$ cat src/rtl/motoro3_pkg.sv
// Shared definitions for the 3-phase commutation chain: step codes, state enum,
// Hall-to-step mapping and mod-6 step helpers.
package motoro3_pkg;

  localparam logic [3:0] STEP0        = 4'd0;
  localparam logic [3:0] STEP1        = 4'd1;
  localparam logic [3:0] STEP2        = 4'd2;
  localparam logic [3:0] STEP3        = 4'd3;
  localparam logic [3:0] STEP4        = 4'd4;
  localparam logic [3:0] STEP5        = 4'd5;
  localparam logic [3:0] STEP_INVALID = 4'hF;

  typedef enum logic [1:0] {
    IDLE = 2'd0,
    LOCK = 2'd1,
    RUN  = 2'd2
  } hall_state_e;

  // ABC Hall code to commutation step; 000 and 111 are not sectors
  function automatic logic [3:0] hall_to_step(input logic [2:0] code);
    logic [3:0] step;
    case (code)
      3'b101:  step = STEP0;
      3'b100:  step = STEP1;
      3'b110:  step = STEP2;
      3'b010:  step = STEP3;
      3'b011:  step = STEP4;
      3'b001:  step = STEP5;
      default: step = STEP_INVALID;
    endcase
    return step;
  endfunction

  function automatic logic [3:0] step_inc(input logic [3:0] step);
    return (step >= STEP5) ? STEP0 : step + 4'd1;
  endfunction

  function automatic logic [3:0] step_dec(input logic [3:0] step);
    return (step == STEP0 || step > STEP5) ? STEP5 : step - 4'd1;
  endfunction

endpackage

$ cat src/rtl/motoro3_hall_debounce.sv
// Two-flop synchroniser and debounce for the 3-bit Hall code; the accept strobe
// fires on the edge that takes in the DEBOUNCE_CYC-th stable synchronised sample.
module motoro3_hall_debounce #(
  parameter int unsigned DEBOUNCE_CYC = 16
) (
  input  logic       clk,
  input  logic       nRst,
  input  logic [2:0] i_code,
  output logic [2:0] o_code_c,
  output logic       o_accept_c
);

  localparam int unsigned      CNT_W   = 8;
  localparam logic [CNT_W-1:0] CNT_TGT = CNT_W'(DEBOUNCE_CYC);

  logic [2:0]       r_sync1;
  logic [2:0]       r_sync2;
  logic [2:0]       r_cand;
  logic [2:0]       r_code;
  logic [CNT_W-1:0] r_cnt;
  logic [CNT_W-1:0] w_cnt_n;
  logic             w_same;

  assign w_same = (r_sync2 == r_cand);

  // Run length of the current synchronised code, saturating at the target
  always_comb begin
    w_cnt_n = CNT_W'(1);
    if (w_same) begin
      w_cnt_n = (r_cnt == CNT_TGT) ? r_cnt : r_cnt + CNT_W'(1);
    end
  end

  assign o_accept_c = (w_cnt_n == CNT_TGT) && (r_sync2 != r_code);
  assign o_code_c   = o_accept_c ? r_sync2 : r_code;

  always_ff @(posedge clk) begin
    if (!nRst) begin
      r_sync1 <= 3'b000;
      r_sync2 <= 3'b000;
      r_cand  <= 3'b000;
      r_code  <= 3'b000;
      r_cnt   <= '0;
    end else begin
      r_sync1 <= i_code;
      r_sync2 <= r_sync1;
      r_cand  <= r_sync2;
      r_cnt   <= w_cnt_n;
      if (o_accept_c) begin
        r_code <= r_sync2;
      end
    end
  end

endmodule

$ cat src/rtl/motoro3_hall_decoder.sv
// Hall sensor decoder: sector, direction, step period, error and stall detection.
// MOTORO3_HALL_REV_PERIOD_EN: report the sum of the last six step periods instead.
module motoro3_hall_decoder
  import motoro3_pkg::*;
#(
  parameter int unsigned DEBOUNCE_CYC = 16,
  parameter int unsigned PERIOD_W     = 25,
  parameter int unsigned STALL_CYC    = 10_000_000
) (
  input  logic                clk,
  input  logic                nRst,
  input  logic                hallA,
  input  logic                hallB,
  input  logic                hallC,
  output logic [3:0]          hallStep,
  output logic                hallValid,
  output logic                hallDir,
  output logic                hallDirValid,
  output logic                hallStepPulse,
  output logic [PERIOD_W-1:0] hallPeriod,
  output logic                hallErr,
  output logic                hallStall
);

  localparam logic [PERIOD_W-1:0] PERIOD_MAX = '1;
  localparam logic [PERIOD_W-1:0] STALL_LIM  = PERIOD_W'(STALL_CYC - 1);

  hall_state_e         r_state, w_state_n;
  logic [3:0]          r_step, w_step_n;
  logic                r_valid, w_valid_n;
  logic                r_dir, w_dir_n;
  logic                r_dirv, w_dirv_n;
  logic                r_pulse, w_pulse_n;
  logic                r_err, w_err_n;
  logic                r_stall, w_stall_n;
  logic [PERIOD_W-1:0] r_period, w_period_n;
  logic [PERIOD_W-1:0] r_cnt, w_cnt_n;

  logic [2:0]          w_code;
  logic                w_accept;
  logic [3:0]          w_step_new;
  logic                w_legal;
  logic                w_fwd;
  logic                w_rev;
  logic                w_stall_evt;
  logic [PERIOD_W-1:0] w_cnt_inc;

  motoro3_hall_debounce #(
    .DEBOUNCE_CYC (DEBOUNCE_CYC)
  ) u_debounce (
    .clk        (clk),
    .nRst       (nRst),
    .i_code     ({hallA, hallB, hallC}),
    .o_code_c   (w_code),
    .o_accept_c (w_accept)
  );

  assign w_step_new  = hall_to_step(w_code);
  assign w_legal     = (w_step_new != STEP_INVALID);
  assign w_fwd       = (w_step_new == step_inc(r_step));
  assign w_rev       = (w_step_new == step_dec(r_step));
  assign w_cnt_inc   = (r_cnt == PERIOD_MAX) ? r_cnt : r_cnt + PERIOD_W'(1);
  // An accept on the threshold edge suppresses the stall
  assign w_stall_evt = !w_accept && (r_state != IDLE) && (r_cnt == STALL_LIM);

`ifdef MOTORO3_HALL_REV_PERIOD_EN
  localparam int unsigned SUM_W = PERIOD_W + 3;

  logic [PERIOD_W-1:0] r_ring [6];
  logic [2:0]          r_fill;
  logic [2:0]          r_wr;
  logic                w_push;
  logic                w_clr;
  logic [SUM_W-1:0]    w_sum;
  logic [PERIOD_W-1:0] w_rev_sum_c;

  // Revolution sum: new period plus the five entries that survive the overwrite
  always_comb begin
    w_push = w_accept && w_legal && (r_state != IDLE) && (w_fwd || w_rev);
    w_clr  = (w_accept && !w_push) || w_stall_evt;
    w_sum  = SUM_W'(w_cnt_inc);
    for (int i = 0; i < 6; i++) begin
      if (3'(i) != r_wr) begin
        w_sum = w_sum + SUM_W'(r_ring[i]);
      end
    end
    if (r_fill < 3'd5) begin
      w_rev_sum_c = '0;
    end else if (w_sum > SUM_W'(PERIOD_MAX)) begin
      w_rev_sum_c = PERIOD_MAX;
    end else begin
      w_rev_sum_c = PERIOD_W'(w_sum);
    end
  end

  always_ff @(posedge clk) begin
    if (!nRst || w_clr) begin
      for (int i = 0; i < 6; i++) begin
        r_ring[i] <= '0;
      end
      r_fill <= 3'd0;
      r_wr   <= 3'd0;
    end else if (w_push) begin
      r_ring[r_wr] <= w_cnt_inc;
      r_wr         <= (r_wr == 3'd5) ? 3'd0 : r_wr + 3'd1;
      r_fill       <= (r_fill == 3'd6) ? r_fill : r_fill + 3'd1;
    end
  end
`endif

  // Next-state and output logic
  always_comb begin
    w_state_n  = r_state;
    w_step_n   = r_step;
    w_valid_n  = r_valid;
    w_dir_n    = r_dir;
    w_dirv_n   = r_dirv;
    w_pulse_n  = 1'b0;
    w_err_n    = 1'b0;
    w_stall_n  = r_stall;
    w_period_n = r_period;
    w_cnt_n    = (r_state == IDLE) ? '0 : w_cnt_inc;

    if (w_accept) begin
      w_stall_n = 1'b0;
      if (!w_legal) begin
        w_err_n   = 1'b1;
        w_step_n  = STEP_INVALID;
        w_valid_n = 1'b0;
        w_dirv_n  = 1'b0;
        w_state_n = IDLE;
        w_cnt_n   = '0;
`ifdef MOTORO3_HALL_REV_PERIOD_EN
        w_period_n = '0;
`endif
      end else if (r_state == IDLE) begin
        w_state_n = LOCK;
        w_step_n  = w_step_new;
        w_valid_n = 1'b1;
        w_cnt_n   = '0;
`ifdef MOTORO3_HALL_REV_PERIOD_EN
        w_period_n = '0;
`endif
      end else begin
        w_step_n  = w_step_new;
        w_pulse_n = 1'b1;
        w_cnt_n   = '0;
`ifdef MOTORO3_HALL_REV_PERIOD_EN
        w_period_n = (w_fwd || w_rev) ? w_rev_sum_c : '0;
`else
        w_period_n = w_cnt_inc;
`endif
        if (w_fwd || w_rev) begin
          w_state_n = RUN;
          w_dir_n   = w_fwd;
          w_dirv_n  = 1'b1;
        end else begin
          w_err_n   = 1'b1;
          w_state_n = LOCK;
          w_dirv_n  = 1'b0;
        end
      end
    end else if (w_stall_evt) begin
      w_stall_n  = 1'b1;
      w_period_n = PERIOD_MAX;
      w_state_n  = LOCK;
      w_dirv_n   = 1'b0;
    end
  end

  always_ff @(posedge clk) begin
    if (!nRst) begin
      r_state  <= IDLE;
      r_step   <= STEP_INVALID;
      r_valid  <= 1'b0;
      r_dir    <= 1'b0;
      r_dirv   <= 1'b0;
      r_pulse  <= 1'b0;
      r_err    <= 1'b0;
      r_stall  <= 1'b0;
      r_period <= '0;
      r_cnt    <= '0;
    end else begin
      r_state  <= w_state_n;
      r_step   <= w_step_n;
      r_valid  <= w_valid_n;
      r_dir    <= w_dir_n;
      r_dirv   <= w_dirv_n;
      r_pulse  <= w_pulse_n;
      r_err    <= w_err_n;
      r_stall  <= w_stall_n;
      r_period <= w_period_n;
      r_cnt    <= w_cnt_n;
    end
  end

  assign hallStep      = r_step;
  assign hallValid     = r_valid;
  assign hallDir       = r_dir;
  assign hallDirValid  = r_dirv;
  assign hallStepPulse = r_pulse;
  assign hallPeriod    = r_period;
  assign hallErr       = r_err;
  assign hallStall     = r_stall;

endmodule

$ cat config.mk
export PLATFORM = ihp-sg13g2
export DESIGN_NAME = motoro3_hall_decoder
export DESIGN_NICKNAME = d
export VERILOG_FILES = /design/src/rtl/motoro3_pkg.sv /design/src/rtl/motoro3_hall_debounce.sv /design/src/rtl/motoro3_hall_decoder.sv
export SDC_FILE = /design/constraint.sdc
export NUM_CORES = 1
export LEC_CHECK = 0
export BUFFER_PORTS_ARGS = -buffer_cell sg13g2_buf_4
export CAP_MARGIN = 40
export CORE_MARGIN = 22
export CORE_UTILIZATION = 45
export CTS_CLUSTER_SIZE = 7
export DETAILED_ROUTE_END_ITERATION = 6
export GPL_TIMING_DRIVEN = 0
export HOLD_SLACK_MARGIN = 0.15
export PLACE_DENSITY_LB_ADDON = 0.1
export SYNTH_ARGS = -nofsm -noshare
export SYNTH_HDL_FRONTEND = slang
export SYNTH_SLANG_ARGS = --single-unit
$ cat constraint.sdc
create_clock -name clk -period 1.8 [get_ports clk]
set_input_delay 0.54 -clock clk [delete_from_list [all_inputs] [get_ports clk]]
set_output_delay 0.54 -clock clk [all_outputs]
set_load 0.01 [all_outputs]
## Yosys cells after proc, flatten, opt, wreduce, memory -nomap -nowiden

Index checks and enable logic that the tools add are counted.

- Logic and storage cells: 88
- Register bits after elaboration: 82
- Output and inout bits: 35
- Bits of input ports: 5

- Magnitude comparators: 2
- Eq/ne operators: 19
- Reduce and logical (&&, ||, !) cells: 18
- Bitwise gates (word level): 2
- Muxes and demuxes: 28
- $add $sub $neg: 4

Operators by type and width:

| kind | count |
|---|---|
| $mux 25 | 5 |
| $add 25x1->25 const B | 1 |
| $eq 25x24->1 const B | 1 |
| $eq 25x25->1 const B | 1 |
| $pmux 4 s6 | 1 |
| $eq 8x5->1 const B | 2 |
| $mux 8 | 2 |
| $mux 4 | 3 |
| $mux 1 | 11 |
| $mux 2 | 5 |
| $eq 3x3->1 const B | 3 |
| $add 8x1->8 const B | 1 |
| $eq 4x4->1 | 2 |
| $eq 3x2->1 const B | 2 |
| $reduce_and 2->1 | 3 |
| $reduce_and 3->1 | 2 |
| $add 4x1->4 const B | 1 |
| $ge 4x3->1 const B | 1 |
| $gt 4x3->1 const B | 1 |
| $logic_not 4->1 | 1 |
| $ne 2x2->1 const B | 2 |
| $ne 4x4->1 const B | 1 |
| $reduce_and 4->1 | 1 |
| $reduce_bool 2->1 | 2 |
| 14 further kinds | 18 |

## Longest topological paths before layout

Gate-level depths: netlist of run 1.

- Depth after elaboration: 14
- Gate-level depth with buffers: 12
- Depth with buffers taken out: 8

## Cells and area by module

From an unflattened synthesis of run 1, not the netlist that was laid out.

- Cells, all modules: 426
- Area total of the unflattened synthesis: 7,651.1 um^2

By module, submodules not included:

| module | seq. area each (um^2) | cells each | times used | area each (um^2) |
|---|---|---|---|---|
| motoro3_hall_decoder | 3,037.3 | 346 | 1 | 5,985.5 |
| motoro3_hall_debounce | 979.8 | 80 | 1 | 1,665.6 |

## Least setup slack after synthesis of run 1

No wires, ideal clock.

- Kind: register to register
- From: register u_debounce.r_cnt[0]
- To: register r_state[1]
- Data required time: 1.674 ns
- Data arrival time: 1.533 ns
- Path buffers: 2
- Library setup time: 0.126 ns
- Setup slack: 0.141 ns
- Clock period less this slack: 1.659 ns
- Cell stages (with the launch flop): 11
- Path through: dfrbpq_1 -> buf_8 -> nand4_1 -> nand2b_2 -> a221oi_1 -> buf_8 -> mux2_2 -> xnor2_1 -> o21ai_1 -> or4_1 -> a21oi_1

- Word-level cells in the longest chain between the ends: 14
- Elaborated cells between the ends (all ways): 26
- Those cells by class: add/sub (1); eq/ne (11); mux (8); reduce/logical (6)

RTL lines:

| element | line | source |
|---|---|---|
| start, declared | motoro3_hall_debounce.sv:20 | `logic [CNT_W-1:0] r_cnt;` |
| start signal, assigned | motoro3_hall_debounce.sv:48 | `r_cnt <= w_cnt_n;` |
| $add 8x1->8 or $eq 8x5->1 (tied branches) | motoro3_hall_debounce.sv:30 | `w_cnt_n = (r_cnt == CNT_TGT) ? r_cnt : r_cnt + CNT_W'(1);` |
| $mux 8 * | motoro3_hall_debounce.sv:30 |  |
| $mux 8 * | motoro3_hall_debounce.sv:29 | `if (w_same) begin` |
| $eq 8x5->1 * | motoro3_hall_debounce.sv:34 | `assign o_accept_c = (w_cnt_n == CNT_TGT) && (r_sync2 != r_code);` |
| $logic_and 1x1->1 * | motoro3_hall_debounce.sv:34 |  |
| $mux 3 | motoro3_hall_debounce.sv:35 | `assign o_code_c = o_accept_c ? r_sync2 : r_code;` |
| $eq 3x1->1, or another cell as far along | motoro3_pkg.sv:22 | `case (code)` |
| $pmux 4 s6 | motoro3_pkg.sv:22 |  |
| $eq 4x4->1 (on tied branches) | motoro3_hall_decoder.sv:60, motoro3_hall_decoder.sv:61 |  |
| $logic_or 1x1->1 | motoro3_hall_decoder.sv:153 | `if (w_fwd \|\| w_rev) begin` |
| $mux 2 | motoro3_hall_decoder.sv:153 |  |
| $mux 2 | motoro3_hall_decoder.sv:136 | `end else if (r_state == IDLE) begin` |
| $mux 2 | motoro3_hall_decoder.sv:126 | `if (!w_legal) begin` |
| $mux 2 | motoro3_hall_decoder.sv:124 | `if (w_accept) begin` |
| end signal, assigned | motoro3_hall_decoder.sv:184 | `r_state <= w_state_n;` |
| end, declared | motoro3_hall_decoder.sv:28 | `hall_state_e r_state, w_state_n;` |

Every way passes the cells marked *; elsewhere a longest branch is shown, timed or not.
A chain may end at the register's enable or synchronous reset.

## Worst setup path in the final report of run 1

- From: register u_debounce.r_sync2[1]
- To: register r_state[1]

- Word-level cells in the longest chain between the ends: 13
- Elaborated cells between the ends (all ways): 25
- Those cells by class: eq/ne (12); mux (7); reduce/logical (6)

RTL lines:

| element | line | source |
|---|---|---|
| start, declared | motoro3_hall_debounce.sv:17 | `logic [2:0] r_sync2;` |
| start signal, assigned | motoro3_hall_debounce.sv:46 | `r_sync2 <= r_sync1;` |
| $eq 3x3->1 | motoro3_hall_debounce.sv:24 | `assign w_same = (r_sync2 == r_cand);` |
| $mux 8 | motoro3_hall_debounce.sv:29 |  |
| $eq 8x5->1 | motoro3_hall_debounce.sv:34 |  |
| $logic_and 1x1->1 | motoro3_hall_debounce.sv:34 |  |
| $mux 3 | motoro3_hall_debounce.sv:35 |  |
| $eq 3x1->1, or another cell as far along | motoro3_pkg.sv:22 |  |
| $pmux 4 s6 | motoro3_pkg.sv:22 |  |
| $eq 4x4->1 (on tied branches) | motoro3_hall_decoder.sv:60, motoro3_hall_decoder.sv:61 |  |
| $logic_or 1x1->1 | motoro3_hall_decoder.sv:153 |  |
| $mux 2 | motoro3_hall_decoder.sv:153 |  |
| $mux 2 | motoro3_hall_decoder.sv:136 |  |
| $mux 2 | motoro3_hall_decoder.sv:126 |  |
| $mux 2 | motoro3_hall_decoder.sv:124 |  |

Several ways; a longest one is shown, not always the timed one.

==> results.json, run 1 <==
{
  "cts.sinks": 82,
  "synth-seq-cells": 82,
  "grt_max_degree": 17,
  "synth_area_sq_um": 7622,
  "syn_area_per_cell_sq_um": 16.75,
  "root_buffer": "buf_4",
  "cts_tree": "done",
  "clk_path_buf_depth": 2,
  "path_depth": 11,
  "crit_buf_inv": 3,
  "final_nets": 649,
  "num_tap_cells": 0,
  "power_leakage_nw": 477.1,
  "io_pins": 40,
  "route.detailed.drc": 0,
  "status": "finished, violations left",
  "cpMostUsedCell": "buf_8",
  "path_class": "reg -> reg",
  "die_h_microns": 174.1,
  "skew_ns": 0.006559,
  "start_kind": "flip-flop",
  "hold_violations": 0,
  "power.density_nw_per_um2": 386.1,
  "relSlewSlack": 0.8944,
  "clock_latency_ns": 0.34,
  "place_ws_ns": -0.5166,
  "max_freq_mhz": 574.1,
  "metal2_length_mm": 8.386,
  "overflow": 0,
  "drv_slew": 0,
  "antenna_found_initial": 0,
  "rrSetupSlack_ns": 0.06,
  "cap_violations": 0,
  "grt_pass1_vias": 3634,
  "ys_warn_count": 1,
  "worstPathCellList": "buf_8, xnor2_1, nand4_1, a221oi_1, buf_2, buf_8, mux2_1, o21ai_1, a22oi_1, or4_1, a21oi_2",
  "dp_hpwl_mm": 10.79,
  "yosysSeqAreaShare": 0.5270,
  "wl_metal4_microns": 405,
  "path_clk_slew_ns": 0.04,
  "ys.flop_type": "dfrbpq_1",
  "htreeDepth": 4,
  "r2r_end": "r_state[1]",
  "vias": 3525,
  "min_path_type": "reg -> reg",
  "numPortBuffers": 38,
  "crit_family": "compound AO/OA/AOI/OAI gates",
  "worst_pin_slew_ns": 0.2649,
  "grtUsageTotal": 0.06649,
  "post-route-period-util": 0.9676,
  "cts_hold_repair.buffers": 0,
  "worst_r2r_path_depth": 11,
  "endpoint": "r_state[1]",
  "startpoint": "u_debounce.r_sync2[1]",
  "drt_iter0_markers": 184,
  "fin_ws_ns": 0.05826,
  "dieArea_sq_um": 30330,
  "tns_ns": 0,
  "failed_checks": "max-fanout violations",
  "coreArea_sq_um": 16660,
  "rsz0062_at_grt": "true",
  "drtAntennaViolNets": 0,
  "wl_metal3_mm": 5.714,
  "setup.worst_path.end_class": "flip-flop",
  "vias_per_cell": 5.373,
  "wl_mm": 14.51,
  "top_layer": "Metal4",
  "gp_congestion": 0.4864,
  "grt_pass1_wl_mm": 23.15,
  "placementRows": 34,
  "cts_buffers": 17,
  "drive_gt1_frac": 0.1540,
  "critPathRequiredTime_ns": 2.01,
  "syn_to_final_growth_pct": 27.87,
  "critPathMaxStageDelay_ns": 0.26,
  "synth.distinct_cells": 34,
  "fillers": 935,
  "fin_crit_ns": 1.742,
  "drt_first_pass_iters": 4,
  "synthCells": 455,
  "setup_viol_count_final": 0,
  "fanout_violations": 1,
  "finish.utilization": 0.5852,
  "r2r_start": "u_debounce.r_sync2[1]",
  "cp_max_fo": 8,
  "critPathSlowestCell": "or4_1",
  "n_antenna_cell": 0,
  "vdd_drop_max_mv": 4.910,
  "die_w_microns": 174.1,
  "initial_core_util": 0.4576,
  "wl_per_cell_microns": 22.11,
  "worst_ep_arrival_time_ns": 1.95
}
kinds of logic after synthesis:
kind of cell,share of synthesized area
AOI/OAI and AO/OA,0.1414
xor gates and xnor gates,0.06094
buffers and inverters,0.06308
DFF,0.5270
muxes,0.01452
other,0.0009522
and+or+nand+nor,0.1921
timing repair:
item                                    CTS  global route
setup buffers                            15            20
endpoints found under the setup margin   52            49
resized for setup                        27            22
pin swaps                                10            17
sequential cells by signal, indices dropped and copies added (netlist names), 2 cells and up:
signal,count
u_debounce.r_cand,3
r_state,2
u_debounce.r_sync2,3
hallStep,4
u_debounce.r_sync1,3
u_debounce.r_code,3
r_cnt,25
hallPeriod,25
u_debounce.r_cnt,8
worst reg2reg max path, stage delays in order (launching register included):
cell and delay (ns):
dfrbpq_2 0.21, buf_8 0.09, xnor2_1 0.10, nand4_1 0.16
a221oi_1 0.12, buf_2 0.14, buf_8 0.09, mux2_1 0.15
o21ai_1 0.10, a22oi_1 0.12, or4_1 0.26, a21oi_2 0.09
cell usage after synthesis (2+ instances only):
cell type,n,area share
mux2_1,5,0.012
nor4_1,5,0.0071
nand2_1,26,0.025
buf_1,22,0.021
buf_8,7,0.022
nand2b_1,5,0.0060
buf_2,6,0.0071
nand3_1,17,0.020
nand4_1,8,0.011
inv_1,16,0.011
and3_1,2,0.0033
nor2_1,53,0.050
a21oi_1,59,0.070
a22oi_1,6,0.0085
nor3_1,6,0.0071
dfrbpq_1,82,0.53
o21ai_1,44,0.052
xor2_1,11,0.021
a21o_1,5,0.0083
and2_1,16,0.019
xnor2_1,21,0.040
nor2b_1,9,0.011
and4_1,5,0.0095
nand3b_1,3,0.0050
or2_1,7,0.0083
placed cells by master, fill, tap and decap left out:
master / n
or2_1: 7
xnor2_1: 21
buf_1: 63
nand2_2: 2
or4_1: 1
a21o_1: 5
buf_2: 9
nand4_1: 8
or3_1: 1
nor2_1: 52
mux2_2: 1
nor2_2: 2
o21ai_1: 44
and2_1: 16
nor3_2: 3
inv_1: 30
mux2_1: 5
and4_2: 1
and4_1: 4
and3_1: 2
buf_8: 26
a22oi_1: 6
a21oi_2: 4
nor3_1: 4
nand3b_1: 3
nor2b_1: 9
nand2b_1: 5
a221oi_1: 1
nand3_1: 17
dfrbpq_1: 74
dfrbpq_2: 8
a21oi_1: 55
xor2_1: 11
tiehi: 82
nand2b_2: 1
buf_4: 44
nand2_1: 24
nor4_1: 5
layout make-up:
cell class,count,area [sq um],area share
flip-flops and latches,82,4032,0.4136
plain buffers,30,319.3,0.03276
clock buffers,17,391.9,0.04021
tie cells,82,595.1,0.06106
clock inverters,14,76.20,0.007818
repair buffers,95,1080,0.1108
inverters,16,87.09,0.008935
multi-input cells,320,3166,0.3248
through the flow:
step	hold WS [ns]	total power [mW]	cells	instance area [sq um]
4_1_cts	0.2665	3.788	640	9585
6_report	0.2672	3.763	656	9747
3_3_place_gp	0.2546	2.582	574	8762
2_1_floorplan	0.2490	2.563	536	8210
5_1_grt	0.2750	3.884	656	9747
3_5_place_dp	0.2528	2.588	597	8929
power breakdown:
part           internal (mW)  switching [mW]  total [mW]
clock network          0.694           0.501        1.20
registers               2.47         0.00662        2.47
logic                 0.0317          0.0619      0.0936
layer usage:
metal / up-vias / global-route usage
Metal5: - / 0
Metal4: 0 / 0
Metal3: 80 / 0.09631
Metal2: 1527 / 0.1798
Metal1: 1918 / -
worst min-delay path by stage:
stage,end,cells after the start,start
floorplan,u_debounce.r_sync2[0],1,u_debounce.r_sync1[0]
global placement,u_debounce.r_sync2[2],1,u_debounce.r_sync1[2]
detailed placement,u_debounce.r_sync2[2],1,u_debounce.r_sync1[2]
CTS,u_debounce.r_sync2[0],1,u_debounce.r_sync1[0]
global route,u_debounce.r_sync2[0],1,u_debounce.r_sync1[0]
finish,u_debounce.r_sync2[2],1,u_debounce.r_sync1[2]
(Power assumes the default switching activity.)
==> run 2: changes to the inputs <==
--- a/config.mk
+++ b/config.mk
@@ -7,6 +7,7 @@
 export LEC_CHECK = 0
 export BUFFER_PORTS_ARGS = -buffer_cell sg13g2_buf_4
 export CAP_MARGIN = 40
+export CORE_ASPECT_RATIO = 1.25
 export CORE_MARGIN = 22
 export CORE_UTILIZATION = 45
 export CTS_CLUSTER_SIZE = 7
==> results.json, run 2 (same netlist as run 1, synthesis figures left out) <==
{
  "instances_no_fill": 667,
  "worst_pin_slew_ns": 0.2788,
  "vias": 3580,
  "htreeDepth": 4,
  "final_cell_mix": "82 x tiehi, 78 x dfrbpq_1, 71 x buf_1, 56 x a21oi_1, 49 x nor2_1",
  "min_path_type": "reg -> reg",
  "wl_per_cell_microns": 21.93,
  "startpoint": "u_debounce.r_code[1]",
  "fanout_violations": 1,
  "wl_mm": 14.63,
  "path_clk_slew_ns": 0.03,
  "post-route-period-util": 1.025,
  "drive_gt1_frac": 0.1514,
  "die_h_microns": 189.5,
  "worst_ep_arrival_time_ns": 2.01,
  "crit_buf_inv": 5,
  "grt_pass1_vias": 3514,
  "setup.worst_path.end_class": "flip-flop",
  "status": "finished, violations left",
  "cp_max_fo": 7,
  "worstPathCellList": "buf_1, xor2_1, nor2_2, a221oi_1, buf_2, buf_8, mux2_2, buf_2, nand3b_1, o21ai_1, buf_1, o21ai_1, a21oi_1",
  "power_leakage_nw": 467.1,
  "fillers": 880,
  "vdd_drop_max_mv": 5.795,
  "worst_hold_slack_ns": 0.2601,
  "power.total_mw": 4.539,
  "syn_to_final_growth_pct": 35.02,
  "overflow": 0,
  "start_kind": "flip-flop",
  "coreArea_sq_um": 16690,
  "vias_per_cell": 5.367,
  "dpl_cell_area_sq_um": 8929,
  "dp.cells": 597,
  "cts_buffers": 17,
  "fin_ws_ns": -0.04508,
  "relSlewSlack": 0.8888,
  "n_antenna_cell": 0,
  "whs_path_depth": 1,
  "fin_crit_ns": 1.845,
  "dieArea_sq_um": 30400,
  "initial_core_util": 0.4568,
  "critPathRequiredTime_ns": 1.96,
  "hp-start": "u_debounce.r_sync1[2]",
  "drtAntennaViolNets": 0,
  "layout_commonest_cell": "tiehi",
  "cap_violations": 0,
  "max_freq_mhz": 542.0,
  "crit_family": "buffers and inverters",
  "die_w_microns": 160.4,
  "rsz0062_at_grt": "true",
  "cts.sinks": 82,
  "placementRows": 38,
  "num_tap_cells": 0,
  "cts_tree": "done",
  "drv_slew": 0,
  "antenna_found_initial": 0,
  "numPortBuffers": 38,
  "skew_ns": 0.005566,
  "final_nets": 660,
  "drt_iter0_markers": 165,
  "root_buffer": "buf_8",
  "dp_hpwl_mm": 10.92,
  "path_class": "reg -> reg",
  "setup_viol_count_final": 18,
  "path_depth": 13,
  "hold_violations": 0,
  "failed_checks": "max-fanout violations, negative setup slack",
  "drt_first_pass_iters": 4,
  "critPathSlowestCell": "xor2_1",
  "final_cell_area_sq_um": 10290,
  "critPathMaxStageDelay_ns": 0.18,
  "worst_r2r_path_depth": 13,
  "clock_latency_ns": 0.30,
  "grt_max_degree": 17,
  "io_pins": 40,
  "r2r_start": "u_debounce.r_code[1]",
  "route.detailed.drc": 0,
  "grtUsageTotal": 0.06668,
  "clk_path_buf_depth": 2,
  "power.density_nw_per_um2": 441.0,
  "gp_congestion": 0.4888,
  "grt_pass1_wl_mm": 22.68
}
==> run 2: changes by cell type in the layout (fill, tap and decap cells not counted), moves of 3 or more <==
cell,before,now
buf_1,63,71
buf_16,0,20
buf_2,9,12
buf_4,44,41
buf_8,26,9
dfrbpq_1,74,78
dfrbpq_2,8,4
nor2_1,52,49
nor2_2,2,5
==> run 2: per-layer routing <==
| metal | up-vias | routed length (microns) | track usage |
|---|---|---|---|
| Metal1 | 1943 | - | - |
| Metal2 | 1542 | 8494 | 0.1856 |
| Metal3 | 95 | 5513 | 0.09003 |
| Metal4 | 0 | 619 | 0.003303 |
| Metal5 | - | 0 | 0 |
==> run 2: layout make-up <==
cell class / count / area [sq um] / area share
Clock inverter: 14 / 76.20 / 0.007405
Multi-Input combinational cell: 320 / 3170 / 0.3080
Clock buffer: 17 / 749.3 / 0.07281
Buffer: 28 / 328.4 / 0.03191
Inverter: 16 / 87.09 / 0.008463
Tie cell: 82 / 595.1 / 0.05783
Timing Repair Buffer: 108 / 1261 / 0.1225
Sequential cell: 82 / 4024 / 0.3910
==> run 2: where the power goes <==
| part | internal, mW | switching [mW] |
|---|---|---|
| registers | 2.47 | 0.00747 |
| logic | 0.0336 | 0.0627 |
| clock network | 1.35 | 0.611 |
| total | 3.86 | 0.681 |
==> run 2: worst paths after layout <==
check	to	slack (ns)
setup / recovery	hallErr	-0.05
hold / removal	u_debounce.r_sync2[2]	0.26
setup reg to reg	hallErr	-0.05
hold reg to reg	u_debounce.r_sync2[2]	0.26
==> run 2: stage by stage <==
step / worst slack [ns] / TNS [ns] / utilization
2_1_floorplan: 0.1408 / 0 / -
3_3_place_gp: -0.1684 / -4.871 / 0.5251
3_5_place_dp: -0.6439 / -20.85 / 0.5351
4_1_cts: -0.008347 / -0.008347 / 0.6029
5_1_grt: -0.1455 / -2.704 / 0.6168
6_report: -0.04508 / -0.1671 / 0.6168
==> run 2: timing repair <==
| item | CTS | global route |
|---|---|---|
| gates cloned | 0 | 0 |
| endpoints found under the hold margin | 0 | 0 |
| gates resized for setup | 39 | 19 |
| pin swaps | 12 | 17 |
| endpoints found under the setup margin | 53 | 49 |
| hold buffers | 0 | 0 |
| setup buffers | 23 | 25 |
==> run 3: changes to the inputs <==
--- a/config.mk
+++ b/config.mk
@@ -17,4 +17,5 @@
 export PLACE_DENSITY_LB_ADDON = 0.1
 export SYNTH_ARGS = -nofsm -noshare
 export SYNTH_HDL_FRONTEND = slang
+export SYNTH_HIERARCHICAL = 1
 export SYNTH_SLANG_ARGS = --single-unit
==> results.json, run 3 <==
{
  "status": "finished, violations left",
  "failed_checks": "max-fanout violations, negative setup slack",
  "max_freq_mhz": 451.4,
  "cap_violations": 0,
  "initial_core_util": 0.4586,
  "antenna_found_initial": 0,
  "critPathRequiredTime_ns": 1.97,
  "worstPathCellList": "and4_2, nand4_1, xnor2_1, or4_1, buf_8, mux2_2, buf_8, buf_16, a21oi_1, a21oi_1, or2_1, and4_1, a221oi_1, o21ai_1",
  "path_class": "reg -> reg",
  "overflow": 0,
  "rsz0062_at_grt": "true",
  "critPathSlowestCell": "a221oi_1",
  "cts.sinks": 82,
  "synth_top_area_frac": 0.5250,
  "final_cell_area_sq_um": 10610,
  "fin_crit_ns": 2.215,
  "grtUsageTotal": 0.06807,
  "vdd_drop_max_mv": 8.845,
  "syn_to_final_growth_pct": 38.68,
  "power.density_nw_per_um2": 424.4,
  "n_antenna_cell": 0,
  "grt_pass1_wl_mm": 23.50,
  "dp_hpwl_mm": 10.76,
  "root_buffer": "buf_8",
  "dpl_cell_area_sq_um": 9005,
  "syn_area_per_cell_sq_um": 17.96,
  "drive_gt1_frac": 0.2090,
  "grt_pass1_vias": 3605,
  "yosysMostFrequentCell": "dfrbpq_1",
  "synth-seq-cells": 82,
  "gp_congestion": 0.4939,
  "grt_max_degree": 17,
  "synthCells": 426,
  "vias_per_cell": 5.539,
  "worst_pin_slew_ns": 0.2527,
  "wl_per_cell_microns": 22.83,
  "drt_first_pass_iters": 4,
  "cts_buffers": 17,
  "vias": 3578,
  "rrSetupSlack_ns": -0.42,
  "worst_ep_arrival_time_ns": 2.38,
  "synth.distinct_cells": 35,
  "cts_hold_repair.buffers": 0,
  "fanout_violations": 1,
  "drtAntennaViolNets": 0,
  "critPathMaxStageDelay_ns": 0.25,
  "clock_latency_ns": 0.30,
  "drt_iter0_markers": 150,
  "ys_top_cells_by_area": "dfrbpq_1 53%, o21ai_1 4.9%, xor2_1 4.4%",
  "die_h_microns": 189.8,
  "hold_violations": 0,
  "wl_mm": 14.75,
  "ys.flop_type": "dfrbpq_1",
  "relSlewSlack": 0.8992,
  "min_path_type": "reg -> reg",
  "yosysSeqAreaShare": 0.5250,
  "die_w_microns": 160.6,
  "synth_common_cells": "82 x dfrbpq_1, 41 x o21ai_1, 34 x a21oi_1, 26 x nor2_1, 23 x xor2_1",
  "cp_max_fo": 7,
  "num_tap_cells": 0,
  "post-route-period-util": 1.231,
  "dp.cells": 565,
  "cts_tree": "done",
  "layout_commonest_cell": "tiehi",
  "synth_area_sq_um": 7651,
  "placementRows": 38,
  "coreArea_sq_um": 16690,
  "tns_ns": -10.49,
  "skew_ns": 0.008666,
  "clk_path_buf_depth": 2,
  "power_leakage_nw": 456.6,
  "ys_warn_count": 4,
  "final_cell_mix": "82 x tiehi, 76 x dfrbpq_1, 66 x buf_1, 43 x buf_4, 41 x o21ai_1",
  "yosysTopAreaCell": "dfrbpq_1",
  "fin_ws_ns": -0.4151,
  "final_nets": 639,
  "io_pins": 40,
  "drv_slew": 0,
  "start_kind": "flip-flop",
  "setup.worst_path.end_class": "flip-flop",
  "fillers": 857,
  "numPortBuffers": 39,
  "dieArea_sq_um": 30490,
  "setup_viol_count_final": 34,
  "instances_no_fill": 646,
  "route.detailed.drc": 0,
  "path_clk_slew_ns": 0.03,
  "htreeDepth": 4
}
run 3: power breakdown:
| group | internal [mW] | switching (mW) |
|---|---|---|
| Clock | 1.35 | 0.603 |
| Combinational | 0.0230 | 0.0498 |
| Sequential | 2.47 | 0.00578 |
run 3: per-stage QoR:
step,hold WS [ns],power [mW],setup WS [ns],utilization
floorplan,0.2490,2.540,-0.1714,-
global placement,0.2507,2.556,-0.5057,0.5310
detailed placement,0.2546,2.560,-0.7215,0.5397
CTS,0.2613,4.539,-0.3562,0.6236
global route,0.2707,4.628,-0.5496,0.6359
finish,0.2602,4.504,-0.4151,0.6359
run 3: kinds of logic after synthesis:
kind of cell           count (synthesis)  synth area share
AO/OA/AOI/OAI                        106            0.1444
XOR/XNOR                              37           0.07019
buffers and inverters                 40           0.05241
flip-flops                            82            0.5250
multiplexers                           8           0.01897
other                                  2          0.001897
AND/OR/NAND/NOR                      151            0.1871
run 3: layout make-up:
cell class                 instances  area, sq um  area share
multi-input combinational        302         3313      0.3122
tie                               82        595.1     0.05609
buffer                            27        390.1     0.03676
clock buffer                      17        749.3     0.07062
timing repair buffer             109         1386      0.1306
sequential                        82         4028      0.3796
inverter                          13        72.58    0.006840
clock inverter                    14        76.20    0.007182
run 3: final timing paths:
path                                            start               endpoint  depth (start not counted)
worst max-delay path              u_debounce/r_cnt[0]             r_state[1]                         14
worst min-delay path            u_debounce/r_sync1[0]  u_debounce/r_sync2[0]                          1
worst max register to register    u_debounce/r_cnt[0]             r_state[1]                         14
worst min register to register  u_debounce/r_sync1[0]  u_debounce/r_sync2[0]                          1
run 3: repair_timing:
action,4_1_cts,5_1_grt
pin swaps,24,23
setup buffers,41,15
endpoints found under the setup margin,62,57
cloned,0,0
gates resized for setup,38,21
run 3: worst max-delay path: cells and delay by family (launching register included):
kind / cells / cell delay (ns)
and+or+nand+nor: 5 / 0.76
AOI/OAI and AO/OA: 4 / 0.55
buffers and inverters: 3 / 0.26
DFF: 1 / 0.20
muxes: 1 / 0.18
xor gates and xnor gates: 1 / 0.15
run 3: metal layers:
metal / vias to the layer above / track usage / wire length (microns)
Metal4: 2 / 0 / 334
Metal2: 1591 / 0.1899 / 8902
Metal5: - / 0 / 21
Metal3: 80 / 0.09403 / 5490
Metal1: 1905 / - / -
